--- src/rtl/progmem_pkg.sv ---
// Shared definitions for the two-master program-memory arbiter.
package progmem_pkg;

  typedef enum logic [1:0] {
    IDLE = 2'd0,
    OWN0 = 2'd1,
    OWN1 = 2'd2
  } pm_state_e;

  localparam int         PM_ADDR_W = 15;
  localparam int         PM_DATA_W = 32;
  localparam logic [1:0] RESP_OKAY = 2'b00;

endpackage

--- src/rtl/progmem_arbiter_rr_arb2.sv ---
// Two-way round-robin pick: on contention the master not granted last wins.
module rr_arb2 (
  input  logic [1:0] req,
  input  logic       last,
  output logic [1:0] gnt
);

  always_comb begin
    gnt = 2'b00;
    case (req)
      2'b01:   gnt = 2'b01;
      2'b10:   gnt = 2'b10;
      2'b11:   gnt = last ? 2'b01 : 2'b10;
      default: gnt = 2'b00;
    endcase
  end

endmodule

--- src/rtl/progmem_arbiter.sv ---
// Arbitrates two masters onto one program-memory slave, one single-word
// transfer per grant, with a forced idle cycle between transfers.
module progmem_arbiter
  import progmem_pkg::*;
#(
  parameter int ADDR_W = PM_ADDR_W
) (
  input  logic                 clk,
  input  logic                 rst_n,

  input  logic [ADDR_W-1:0]    m0_address,
  input  logic                 m0_read,
  input  logic                 m0_write,
  input  logic [3:0]           m0_byteenable,
  input  logic [PM_DATA_W-1:0] m0_writedata,
  output logic [PM_DATA_W-1:0] m0_readdata,
  output logic [1:0]           m0_response,
  output logic                 m0_waitrequest,

  input  logic [ADDR_W-1:0]    m1_address,
  input  logic                 m1_read,
  input  logic                 m1_write,
  input  logic [3:0]           m1_byteenable,
  input  logic [PM_DATA_W-1:0] m1_writedata,
  output logic [PM_DATA_W-1:0] m1_readdata,
  output logic [1:0]           m1_response,
  output logic                 m1_waitrequest,

  output logic [ADDR_W-1:0]    s_address,
  output logic                 s_read,
  output logic                 s_write,
  output logic [3:0]           s_byteenable,
  output logic [PM_DATA_W-1:0] s_writedata,
  input  logic [PM_DATA_W-1:0] s_readdata,
  input  logic [1:0]           s_response,
  input  logic                 s_waitrequest,

  output logic [1:0]           grant_o
);

  pm_state_e  state_q;
  logic       last_grant_q;
  logic       req0, req1;
  logic       own0, own1;
  logic       accept;
  logic [1:0] pick;

  assign req0 = m0_read | m0_write;
  assign req1 = m1_read | m1_write;

  // Ownership is masked while reset is asserted so the slave sees no command.
  assign own0 = rst_n & (state_q == OWN0);
  assign own1 = rst_n & (state_q == OWN1);

  rr_arb2 u_rr (
    .req  ({req1, req0}),
    .last (last_grant_q),
    .gnt  (pick)
  );

  always_comb begin
    s_address    = '0;
    s_read       = 1'b0;
    s_write      = 1'b0;
    s_byteenable = '0;
    s_writedata  = '0;
    if (own0) begin
      s_address    = m0_address;
      s_read       = m0_read;
      s_write      = m0_write;
      s_byteenable = m0_byteenable;
      s_writedata  = m0_writedata;
    end else if (own1) begin
      s_address    = m1_address;
      s_read       = m1_read;
      s_write      = m1_write;
      s_byteenable = m1_byteenable;
      s_writedata  = m1_writedata;
    end
  end

  assign accept = (s_read | s_write) & ~s_waitrequest;

  assign m0_waitrequest = req0 & (own0 ? s_waitrequest : 1'b1);
  assign m1_waitrequest = req1 & (own1 ? s_waitrequest : 1'b1);

  // Return data is broadcast; each master only samples in its own accept cycle.
  assign m0_readdata = s_readdata;
  assign m1_readdata = s_readdata;
  assign m0_response = s_response;
  assign m1_response = s_response;

  assign grant_o = {own1, own0};

  always_ff @(posedge clk) begin
    if (!rst_n) begin
      state_q      <= IDLE;
      last_grant_q <= 1'b1;
    end else begin
      case (state_q)
        IDLE: begin
          if (pick[0])      state_q <= OWN0;
          else if (pick[1]) state_q <= OWN1;
        end
        OWN0: begin
          if (accept) begin
            state_q      <= IDLE;
            last_grant_q <= 1'b0;
          end else if (!req0) begin
            state_q <= IDLE;
          end
        end
        OWN1: begin
          if (accept) begin
            state_q      <= IDLE;
            last_grant_q <= 1'b1;
          end else if (!req1) begin
            state_q <= IDLE;
          end
        end
        default: state_q <= IDLE;
      endcase
    end
  end

endmodule

--- config.mk ---
export PLATFORM = asap7
export DESIGN_NAME = progmem_arbiter
export DESIGN_NICKNAME = d
export VERILOG_FILES = /design/src/rtl/progmem_pkg.sv /design/src/rtl/progmem_arbiter_rr_arb2.sv /design/src/rtl/progmem_arbiter.sv
export SDC_FILE = /design/constraint.sdc
export NUM_CORES = 1
export LEC_CHECK = 0
export BUFFER_PORTS_ARGS = -buffer_cell BUFx2_ASAP7_75t_R
export CAP_MARGIN = 20
export CORE_UTILIZATION = 27
export CORNER = WC
export DETAILED_ROUTE_END_ITERATION = 16
export PLACE_DENSITY = 0.89
export SLEW_MARGIN = 20
export SYNTH_ARGS = -nofsm -noshare
export SYNTH_HDL_FRONTEND = slang
export SYNTH_SLANG_ARGS = --single-unit
--- constraint.sdc ---
# times in ps, capacitances in fF
create_clock -name clk -period 310 [get_ports clk]
set_clock_uncertainty 10 [all_clocks]
set_input_delay 15.5 -clock clk [delete_from_list [all_inputs] [get_ports clk]]
set_output_delay 15.5 -clock clk [all_outputs]
set_load 3 [all_outputs]
Word-level counts from Yosys, hierarchy flattened --
Cells that the tools add are included.
Word-level totals: flip-flop bits (word level) 3, bits of input ports 143, output and inout port bits 125, logic and storage cells 49
Cells by class: equal/unequal tests 10, muxes and demuxes 24, bitwise gates (word level) 9, reductions and logical operators 4
Operators by type and width (number):
- $mux W32 | 2
- $mux W15 | 2
- $mux W2 | 7
- $pmux W2 S3 | 2
- $ne A3 B3 Y1 const B | 3
- $mux W1 | 8
- $mux W4 | 2
- $eq A2 B2 Y1 const B | 3
- $reduce_and A3 Y1 | 2
- $and A1 B1 Y1 | 5
- $eq A2 B1 Y1 const B | 2
- $ne A2 B2 Y1 const B | 2
- $or A1 B1 Y1 | 3
- $logic_not A2 Y1 | 1
- $pmux W1 S2 | 1
- $reduce_bool A2 Y1 | 1
- $not A1 Y1 | 1

Depth between registers and ports, before layout --
Gate-level depths: netlist (run 1).
depth after elaboration 8, gate-level depth with buffers 5, gate-level depth less buffers 5

Modules after synthesis --
Synthesis (run 1) repeated with hierarchy kept, for this count alone.
Unflattened totals: cells, all modules 232, area total of the unflattened synthesis 21.753 um^2
By module, submodules not included:
- progmem_arbiter | times used 1, cells an instance 229, area an instance 21.476 um^2
- rr_arb2 | times used 1, cells an instance 3, area an instance 0.277 um^2

Least setup slack after synthesis (run 1) --
OpenSTA, ideal clock, no wires.
path kind reg-to-output, start point reg state_q[0], end point out s_address[0], arrival time 309.2 ps, data required time 284.5 ps, setup slack -24.7 ps, stages on the path, launching flop included 6, buffers on the path 2, path through DFFHQNx1 > INVx1 > AND3x2 > BUFx2 > AO32x1 > BUFx2
Between the ends: word-level cells in the longest chain between the ends 4, elaborated cells between the ends (all ways) 6, classes of those cells 2 x eq/ne; 2 x mux; 2 x bitwise
Ends and longest elaborated chain:
- start, declared | RTL line progmem_arbiter.sv:41 | pm_state_e state_q;
- start signal, assigned | RTL line progmem_arbiter.sv:97 | state_q <= IDLE;
- start signal, assigned | RTL line progmem_arbiter.sv:102 | if (pick[0]) state_q <= OWN0;
- start signal, assigned | RTL line progmem_arbiter.sv:103 | else if (pick[1]) state_q <= OWN1;
- $eq A2 B2 Y1 | RTL line progmem_arbiter.sv:53 | assign own1 = rst_n & (state_q == OWN1);
- $and A1 B1 Y1 | RTL line progmem_arbiter.sv:53
- $mux W15 | RTL line progmem_arbiter.sv:73 | end else if (own1) begin
- $mux W15 (*) | RTL line progmem_arbiter.sv:67 | if (own0) begin
- end, declared | RTL line progmem_arbiter.sv:29 | output logic [ADDR_W-1:0] s_address,
Every way passes the cells marked *; elsewhere a longest branch is shown, timed or not.

Worst setup path in the final report (run 1) --
start point reg state_q[1], end point out s_address[7]
Same word-level chain as after synthesis.

==> results of run 1 <==
## cells by family (layout without fill, tap and decap cells)
logic type      after synthesis  in the layout  synth area share
flops                         3              3            0.0435
simple gates                 20             20            0.0949
buf+inv                     145            194             0.520
compound gates               59             59             0.342
## layout make-up
| type | count | share of cell area |
|---|---|---|
| Multi-Input combinational cell | 79 | 0.323 |
| Timing Repair Buffer | 185 | 0.563 |
| Inverter | 5 | 0.00979 |
| Clock buffer | 4 | 0.0103 |
| Tap cell | 62 | 0.0639 |
| Sequential cell | 3 | 0.0309 |
## per-stage QoR
stage          utilization  area [um^2]  hold slack (ps)  total power [uW]
2_1_floorplan            -         20.2             23.6              83.8
3_3_place_gp         0.346         24.9             21.1              83.6
3_5_place_dp         0.346         24.9             21.1              84.7
4_1_cts              0.389         27.9             16.4               114
5_1_grt              0.394         28.3             18.0               120
6_report             0.394         28.3             17.6               116
## layer usage
layer  vias to the layer above  routed length [um]  share of wire
M7                           -                   0              0
M6                           0                   6         0.0080
M5                          26                  97           0.13
M4                         166                 123           0.16
M3                         250                 311           0.41
M2                        1083                 213           0.28
M1                         811                   -              -
## worst reg2reg max path, stage by stage (launching register included)
cell and delay, ps:
DFFHQNx1 84, INVx2 19, BUFx3 31, BUFx6f 25, AND3x4 35, OA22x2 42
OR5x1 64, AOI21x1 21
## how the worst max path moves through the flow
| stage | start | to | slack, ps | depth (start not counted) |
|---|---|---|---|---|
| floorplan | state_q[1] | state_q[1] | -12 | 5 |
| global placement | state_q[0] | state_q[1] | -10 | 5 |
| detailed placement | state_q[0] | state_q[1] | -17 | 5 |
| CTS | state_q[0] | s_address[7] | -53 | 5 |
| global route | state_q[1] | s_address[2] | -63 | 5 |
| finish | state_q[1] | s_address[7] | -54 | 4 |
## what timing repair did
item | in CTS | in global routing
pin swaps | 4 | 1
cloned | 5 | 0
resized for setup | 84 | 6
endpoints found under the setup margin | 59 | 60
hold buffers | 0 | 0
setup buffers | 4 | 0
## state kept, by name (all words and copies together) (netlist names)
register	count
last_grant_q	1
state_q	2
## layout by cell type (no fill, tap or decap), types with 3 or more instances in the layout
cell type	count
BUFx3	59
BUFx2	118
BUFx12f	6
AO32x1	54
DFFHQNx1	3
AND2x2	4
BUFx6f	6
AND3x1	4
## power groups by stage
| stage | registers [uW] | clock network, uW | logic (uW) |
|---|---|---|---|
| after floorplan | 11.6 | 0 | 72.2 |
| after global placement | 11.4 | 0 | 72.1 |
| after detailed placement | 11.5 | 0 | 73.2 |
| after CTS | 11.1 | 14.7 | 88.5 |
| after global routing | 11.2 | 15.3 | 93.6 |
| final | 11.2 | 14.5 | 90.4 |
==> metrics, run 1 <==
# diodes=0; Max Cap Viol=0; FP Rows=31; global routing's busiest layer=M3; DR iter-0 viols=58; worst r2r src=state_q[0]; most common library cells after synthesis=139 x BUFx2, 54 x AO32x1, 5 x AND2x2, 5 x AND3x1, 4 x INVx1; RSZ-0062 raised after global routing=yes; first-pass GRT wire length=1.06 mm; Synth cell types=19; Die Ht=10.6 um; area delta synth->final=40.7%; GRT overflow=0; most numerous cell in the Yosys netlist=BUFx2; clock net sink count=3; FFs w/ async S/R, synth=0; final worst slack=-54.3 ps; worst-skew pair later-pin latency=about 50 ps; crit path buf inv count=2; CP Launch Type=flip-flop; R2R setup slack=-41 ps; Largest stage delay, worst path=95 ps; FF-to-FF End=state_q[1]; htree depth=1; minimum clock period=between 300 and 400 ps; DRC violations left=0; die footprint=approximately 110 um^2; Hold Path End=state_q[0]; Crit-path slowest cell=DFFHQNx1; arrival time worst endpoint=about 340 ps; Synth Net Count=between 300 and 400; Comb pwr share=0.779; Gate Count Post-Synth=227; post-DR vias/cell=between 6 and 7; worst-path cell chain=AND3x4 > BUFx12f > AO32x1 > BUFx3; Setup TNS=-2819 ps; ratio of cells with drive above 1 in the final layout=0.743; Worst setup EP type=output pin; Starting Density=0.280; maximum clock path buffer count=2; TritonCTS clock tree=built; total number of yosys warnings=1; Net Sw Power=43.7 uW; Routed Wire Length=about 750 um; fill cell count=348; Layout Nets=420; Clock power frac=0.125; internal power=71.9 uW; Slew headroom=0.584; Vias=2,336; fin crit share=1.18; PD cells=4100 nW/um^2; Pins Over Slew Limit=0; Register Area=0.875 um^2; Hold Path Class=input pin to flip-flop; worst setup path class=flip-flop to output pin; DR WL/cell=roughly 2.2 um; DRT antenna net count=0; Peak Freq=2750 MHz; Finished Layout Cells=between 300 and 400; Peak VDD IR=0.852 mV; Fin. Hold Viols=0; GPL Wtd Cong=between 0.5 and 0.6; flops & latches, synth=3; top cell type by total area after synthesis=BUFx2; hold path start=rst_n; R2R depth=7; post-synth top area share=0.504; Final HPWL DP=~560 um; largest net degree at the start of global routing=28; clk slew on worst S/H paths=14 ps; post-synthesis sequential area ratio=0.0435; Placed Cells=325; status=finished with violations; synth top area cells=BUFx2 50%, AO32x1 31%, DFFHQNx1 4.3%; synthesized area per cell=a little under 0.09 um^2; Slew @ Worst Pin=roughly 130 ps; drt pass-1 iters=4; chip width=10.6 um; Multi-input gate area=9.13 um^2; M2 global-route usage=0.127; GR Util M3=0.141; vias in the first global route=2,330; M4 track demand over resource=0.0400; GR Util All Layers=0.0732; core area=roughly 72 um^2; setup violators final=59; switch share=0.377; CTS Buf Count=3; Top FF cell, synth=DFFHQNx1; Critical Path RT=285 ps; Syn Std Cell Area=about 20 um^2; sequential power share=0.096; WHS Path Cells=2; Port-buffer cells=roughly 170; worst-path fanout max=16; failing checks=negative setup slack; Placement Setup Slack=-17.3 ps; CTS Root Cell=BUFx2; # IOs=268; cell family with most CP delay=flip-flops; Static Leak=0.495 uW
No activity file was read; power rests on OpenSTA's default activity.
==> inputs of run 2 (changes only) <==
--- a/config.mk
+++ b/config.mk
@@ -10,7 +10,9 @@
 export CORE_UTILIZATION = 27
 export CORNER = WC
 export DETAILED_ROUTE_END_ITERATION = 16
+export GPL_ROUTABILITY_DRIVEN = 0
 export PLACE_DENSITY = 0.89
+export SETUP_SLACK_MARGIN = 20.0
 export SLEW_MARGIN = 20
 export SYNTH_ARGS = -nofsm -noshare
 export SYNTH_HDL_FRONTEND = slang
==> run 2 against run 1 <==
The run still ends with negative setup slack unresolved. Count of clock-buffer cells in the layout is the same. Sequential share of layout area is essentially flat. Via count shrank 0.94%. Flip-flop and latch count is the same. Die area is the same. Clock power is essentially flat. Final cell count shrank 0.30%. Total power shrank 1.4%. Critical path depth grew 1. Register-to-register slack lost 6 ps. Setup slack lost 6.8 ps. Critical path type unchanged. Critical endpoint is now s_writedata[16]. Largest power group unchanged. Highest routed layer unchanged.
==> metrics, run 2 (synthesis results as in run 1) <==
status=finished with violations; failing checks=negative setup slack; die footprint=between 100 and 150 um^2; Hold Path Class=input pin to output pin; commonest cells after routing, fill and taps aside=118 x BUFx2, 59 x BUFx3, 54 x AO32x1; maximum clock path buffer count=2; final worst slack=-61.1 ps; # diodes=0; fill cell count=351; clock net sink count=3; CTS Root Cell=BUFx2; Die Ht=10.6 um; Setup crit end=s_writedata[16]; Slew @ Worst Pin=92.9 ps; DRC violations left=0; Static Leak=0.479 uW; TritonCTS clock tree=built; Routed Wire Length=724 um; arrival time worst endpoint=346 ps; Finished Layout Cells=337; Vias=2,314; FP Rows=31; core area=71.9 um^2; GRT overflow=0; htree depth=1; FF-to-FF End=state_q[1]; Final HPWL DP=568 um; CTS Buf Count=3; worst-path fanout max=28; Starting Density=0.280; CP Launch Type=flip-flop; PD cells=4090 nW/um^2; setup violators final=59; DRT antenna net count=0; Tot Pwr=114 uW; first-pass GRT wire length=1.03 mm; Worst setup EP type=output pin; Slew headroom=0.710; cell area after layout=28.0 um^2; R2R depth=7; worst r2r src=state_q[0]; drt pass-1 iters=4; max reg flops=2; Peak Freq=2690 MHz; minimum clock period=371 ps; Critical Path RT=285 ps; R2R setup slack=-47 ps; area delta synth->final=39.2%; Regs by FF count=state_q x2, last_grant_q x1; largest net degree at the start of global routing=46; chip width=10.6 um; hold_buf cts=0; GR Util All Layers=0.0699; vias in the first global route=2,270; worst setup path class=flip-flop to output pin; Pins Over Slew Limit=0; Placed Cells=about 330; Layout Nets=419; Fin. Hold Viols=0; clk slew on worst S/H paths=15 ps; RSZ-0062 raised after global routing=yes; crit path from=state_q[0]; DR iter-0 viols=41; fin crit share=1.20; ratio of cells with drive above 1 in the final layout=0.742; post-DR vias/cell=6.87; Layout Utilization=0.390; WHS Path Cells=0; Most flops, register=state_q; Setup TNS=-3100 ps; # IOs=268; worst-skew pair later-pin latency=51 ps; Port-buffer cells=165; post-placement cell area=24.9 um^2; Peak VDD IR=0.925 mV; commonest non-fill, non-tap cell in the layout=BUFx2; DR WL/cell=2.15 um; Max Cap Viol=0
## run 2: cell types whose count changed in the layout (fill, tap and decap cells not counted)
cell,before,now
BUFx12f,6,5
BUFx5,0,1
BUFx6f,6,5
## run 2: cell type report
| type | instances | area (um^2) | area share |
|---|---|---|---|
| clock buffers | 4 | 0.292 | 0.0104 |
| multi-input cells | 79 | 9.13 | 0.326 |
| repair buffers | 184 | 15.6 | 0.558 |
| flip-flops and latches | 3 | 0.875 | 0.0312 |
| inverters | 5 | 0.277 | 0.00989 |
| well taps | 62 | 1.81 | 0.0645 |
## run 2: worst min-delay path by stage
stage / slack [ps] / start / end
6_report: 21 / s_readdata[28] / m0_readdata[28]
5_1_grt: 21 / s_readdata[17] / m0_readdata[17]
4_1_cts: 21 / s_readdata[11] / m0_readdata[11]
3_5_place_dp: 21 / s_readdata[11] / m0_readdata[11]
3_3_place_gp: 21 / s_readdata[11] / m0_readdata[11]
2_1_floorplan: 24 / rst_n / state_q[1]
## run 2: power breakdown
group | leakage [uW] | switching (uW) | total [uW] | internal, uW
Sequential | 0.00887 | 0.836 | 11.2 | 10.4
Combinational | 0.466 | 37.7 | 88.5 | 50.4
Clock | 0.00377 | 4.71 | 14.7 | 10.0
Total | 0.479 | 43.2 | 114 | 70.8
## run 2: layer usage
| metal | vias up | wire [um] | global-route usage |
|---|---|---|---|
| M7 | - | 0 | 0 |
| M6 | 0 | 4 | 0.00522 |
| M5 | 18 | 108 | 0.0619 |
| M4 | 187 | 107 | 0.0260 |
| M3 | 258 | 312 | 0.129 |
| M2 | 1042 | 191 | 0.127 |
| M1 | 809 | - | - |
## run 2: repair_timing
action / CTS / global route
cloned: 1 / 1
setup buffers: 5 / 1
gates resized for setup: 75 / 8
setup endpoints to repair: 59 / 60
pin swaps: 6 / 18
## run 2: critical path, cell delays in order, from the launching register on
cell and delay, ps:
DFFHQNx1 90, BUFx3 42, AND2x4 35, BUFx12f 31, AO32x1 53, BUFx3 34
## run 2: stage by stage
stage	hold slack [ps]	worst slack, ps
after floorplan	23.6	-12.4
after global placement	21.1	-16.3
after detailed placement	21.1	-19.6
after CTS	21.1	-56.7
after global routing	21.1	-67.3
final	21.1	-61.1
==> inputs of run 3 (changes only) <==
--- a/config.mk
+++ b/config.mk
@@ -5,7 +5,7 @@
 export SDC_FILE = /design/constraint.sdc
 export NUM_CORES = 1
 export LEC_CHECK = 0
-export BUFFER_PORTS_ARGS = -buffer_cell BUFx2_ASAP7_75t_R
+export BUFFER_PORTS_ARGS = -buffer_cell BUFx4_ASAP7_75t_R
 export CAP_MARGIN = 20
 export CORE_UTILIZATION = 27
 export CORNER = WC
==> run 3 against run 2 <==
The run still ends with negative setup slack unresolved. Flip-flop and latch count unchanged. Non-clock buffer count up 5. Worst hold slack unchanged. First-iteration DRC count up 98%. Global-route usage up 0.25 points. Die area unchanged. Wire length up 5.2%. Register-to-register slack better by 35 ps. Total power up 15%.
==> metrics, run 3 (synthesis results as in run 1) <==
Most common cell on crit path=BUFx3; area delta synth->final=65.0%; hold path start=s_readdata[28]; Port-buffer cells=165; Comb pwr share=0.804; Peak VDD IR=0.719 mV; Layout Utilization=0.462; clk slew on worst S/H paths=14 ps; largest net degree at the start of global routing=39; Worst setup EP type=output pin; DR WL/cell=2.23 um; CTS Root Cell=BUFx2; core area=~70 um^2; final worst slack=-68.9 ps; Clock power frac=0.110; CP Launch Type=flip-flop; die footprint=113 um^2; Peak Freq=2640 MHz; worst-path cell chain=BUFx3 > AND2x4 > BUFx3 > AO32x1 > BUFx4; CTS Buf Count=3; worst setup path class=flip-flop to output pin; DRC violations left=0; Die Ht=between 10 and 15 um; worst r2r src=state_q[1]; commonest cells after routing, fill and taps aside=136 x BUFx4, 54 x AO32x1, 33 x BUFx6f; Layout Nets=424; Vias=2,299; commonest non-fill, non-tap cell in the layout=BUFx4; Most flops, register=state_q; cell family with most CP delay=buffers and inverters; post-DR vias/cell=6.72; GR Util All Layers=0.0725; TritonCTS clock tree=built; worst-skew pair later-pin latency=50 ps; worst-path fanout max=7; FP Rows=31; Slew headroom=0.595; GRT overflow=0; vias in the first global route=2,238; minimum clock period=379 ps; maximum clock path buffer count=2; Fin. Hold Viols=0; Net Sw Power=43.7 uW; Largest stage delay, worst path=92 ps; Final HPWL DP=612 um; PD cells=3950 nW/um^2; # IOs=~270; RSZ-0062 raised after global routing=yes; Static Leak=0.653 uW; internal power=86.8 uW; Hold Path Class=input pin to output pin; setup violators final=58; Crit-path slowest cell=DFFHQNx1; first-pass GRT wire length=between 1 and 1.5 mm; max reg flops=2; Critical Path RT=285 ps; Tot Pwr=131 uW; # diodes=0; Routed Wire Length=762 um; fin crit share=1.22; Max Cap Viol=0; Starting Density=0.280; DRT antenna net count=0; switch share=0.333; Pins Over Slew Limit=0; status=finished with violations; Regs by FF count=state_q x2, last_grant_q x1; sequential power share=0.086; ratio of cells with drive above 1 in the final layout=0.739; hold_buf cts=0; failing checks=negative setup slack; htree depth=1; Slew @ Worst Pin=roughly 130 ps; drt pass-1 iters=4; clock net sink count=3; crit path buf inv count=3; DR iter-0 viols=81; chip width=10.6 um; arrival time worst endpoint=353 ps; Setup TNS=-3406 ps; crit path from=state_q[0]
-- run 3: power by group through the flow --
| stage | Sequential (uW) | Combinational (uW) | Clock [uW] |
|---|---|---|---|
| final | 11.3 | 105 | 14.5 |
| after floorplan | 11.6 | 72.2 | 0 |
| after CTS | 11.3 | 95.1 | 14.5 |
| after global placement | 11.6 | 91.3 | 0 |
| after detailed placement | 11.6 | 92.1 | 0 |
| after global routing | 11.4 | 109 | 15.4 |
-- run 3: worst paths after layout --
kind	slack (ps)	endpoint	cells after the start
max reg2reg	-12	state_q[1]	5
min reg2reg	113	last_grant_q	2
max	-69	s_writedata[23]	5
min	21	m0_readdata[28]	0
-- run 3: layout make-up --
class / count / area (um^2)
Clock buffer: 4 / 0.292
Fill cell: 376 / 38.7
Sequential cell: 3 / 0.875
Inverter: 5 / 0.248
Multi-Input combinational cell: 79 / 9.01
Tap cell: 62 / 1.81
Timing Repair Buffer: 189 / 21.0
-- run 3: metrics by stage --
| stage | cells | hold slack, ps | cell area [um^2] | worst slack [ps] |
|---|---|---|---|---|
| after floorplan | 227 | 23.6 | 20.2 | -12.4 |
| after global placement | 331 | 21.1 | 30.1 | -19.8 |
| after detailed placement | 331 | 21.1 | 30.1 | -23.1 |
| after CTS | 337 | 21.1 | 30.9 | -64.8 |
| after global routing | 342 | 21.1 | 33.2 | -80.7 |
| final | 342 | 21.1 | 33.2 | -68.9 |
-- run 3: repair_timing --
item                       4_1_cts  5_1_grt
gates cloned                     1        3
pin swaps                        4        2
setup endpoints to repair       60       60
setup buffers                    1        3
resized for setup               10       73
-- run 3: metal layers --
layer / share of wire / routed length, um / track usage
M2: 0.29 / 220 / 0.132
M3: 0.44 / 334 / 0.138
M4: 0.13 / 99 / 0.0278
M5: 0.14 / 103 / 0.0570
M6: 0.0052 / 4 / 0.00522
M7: 0 / 0 / 0
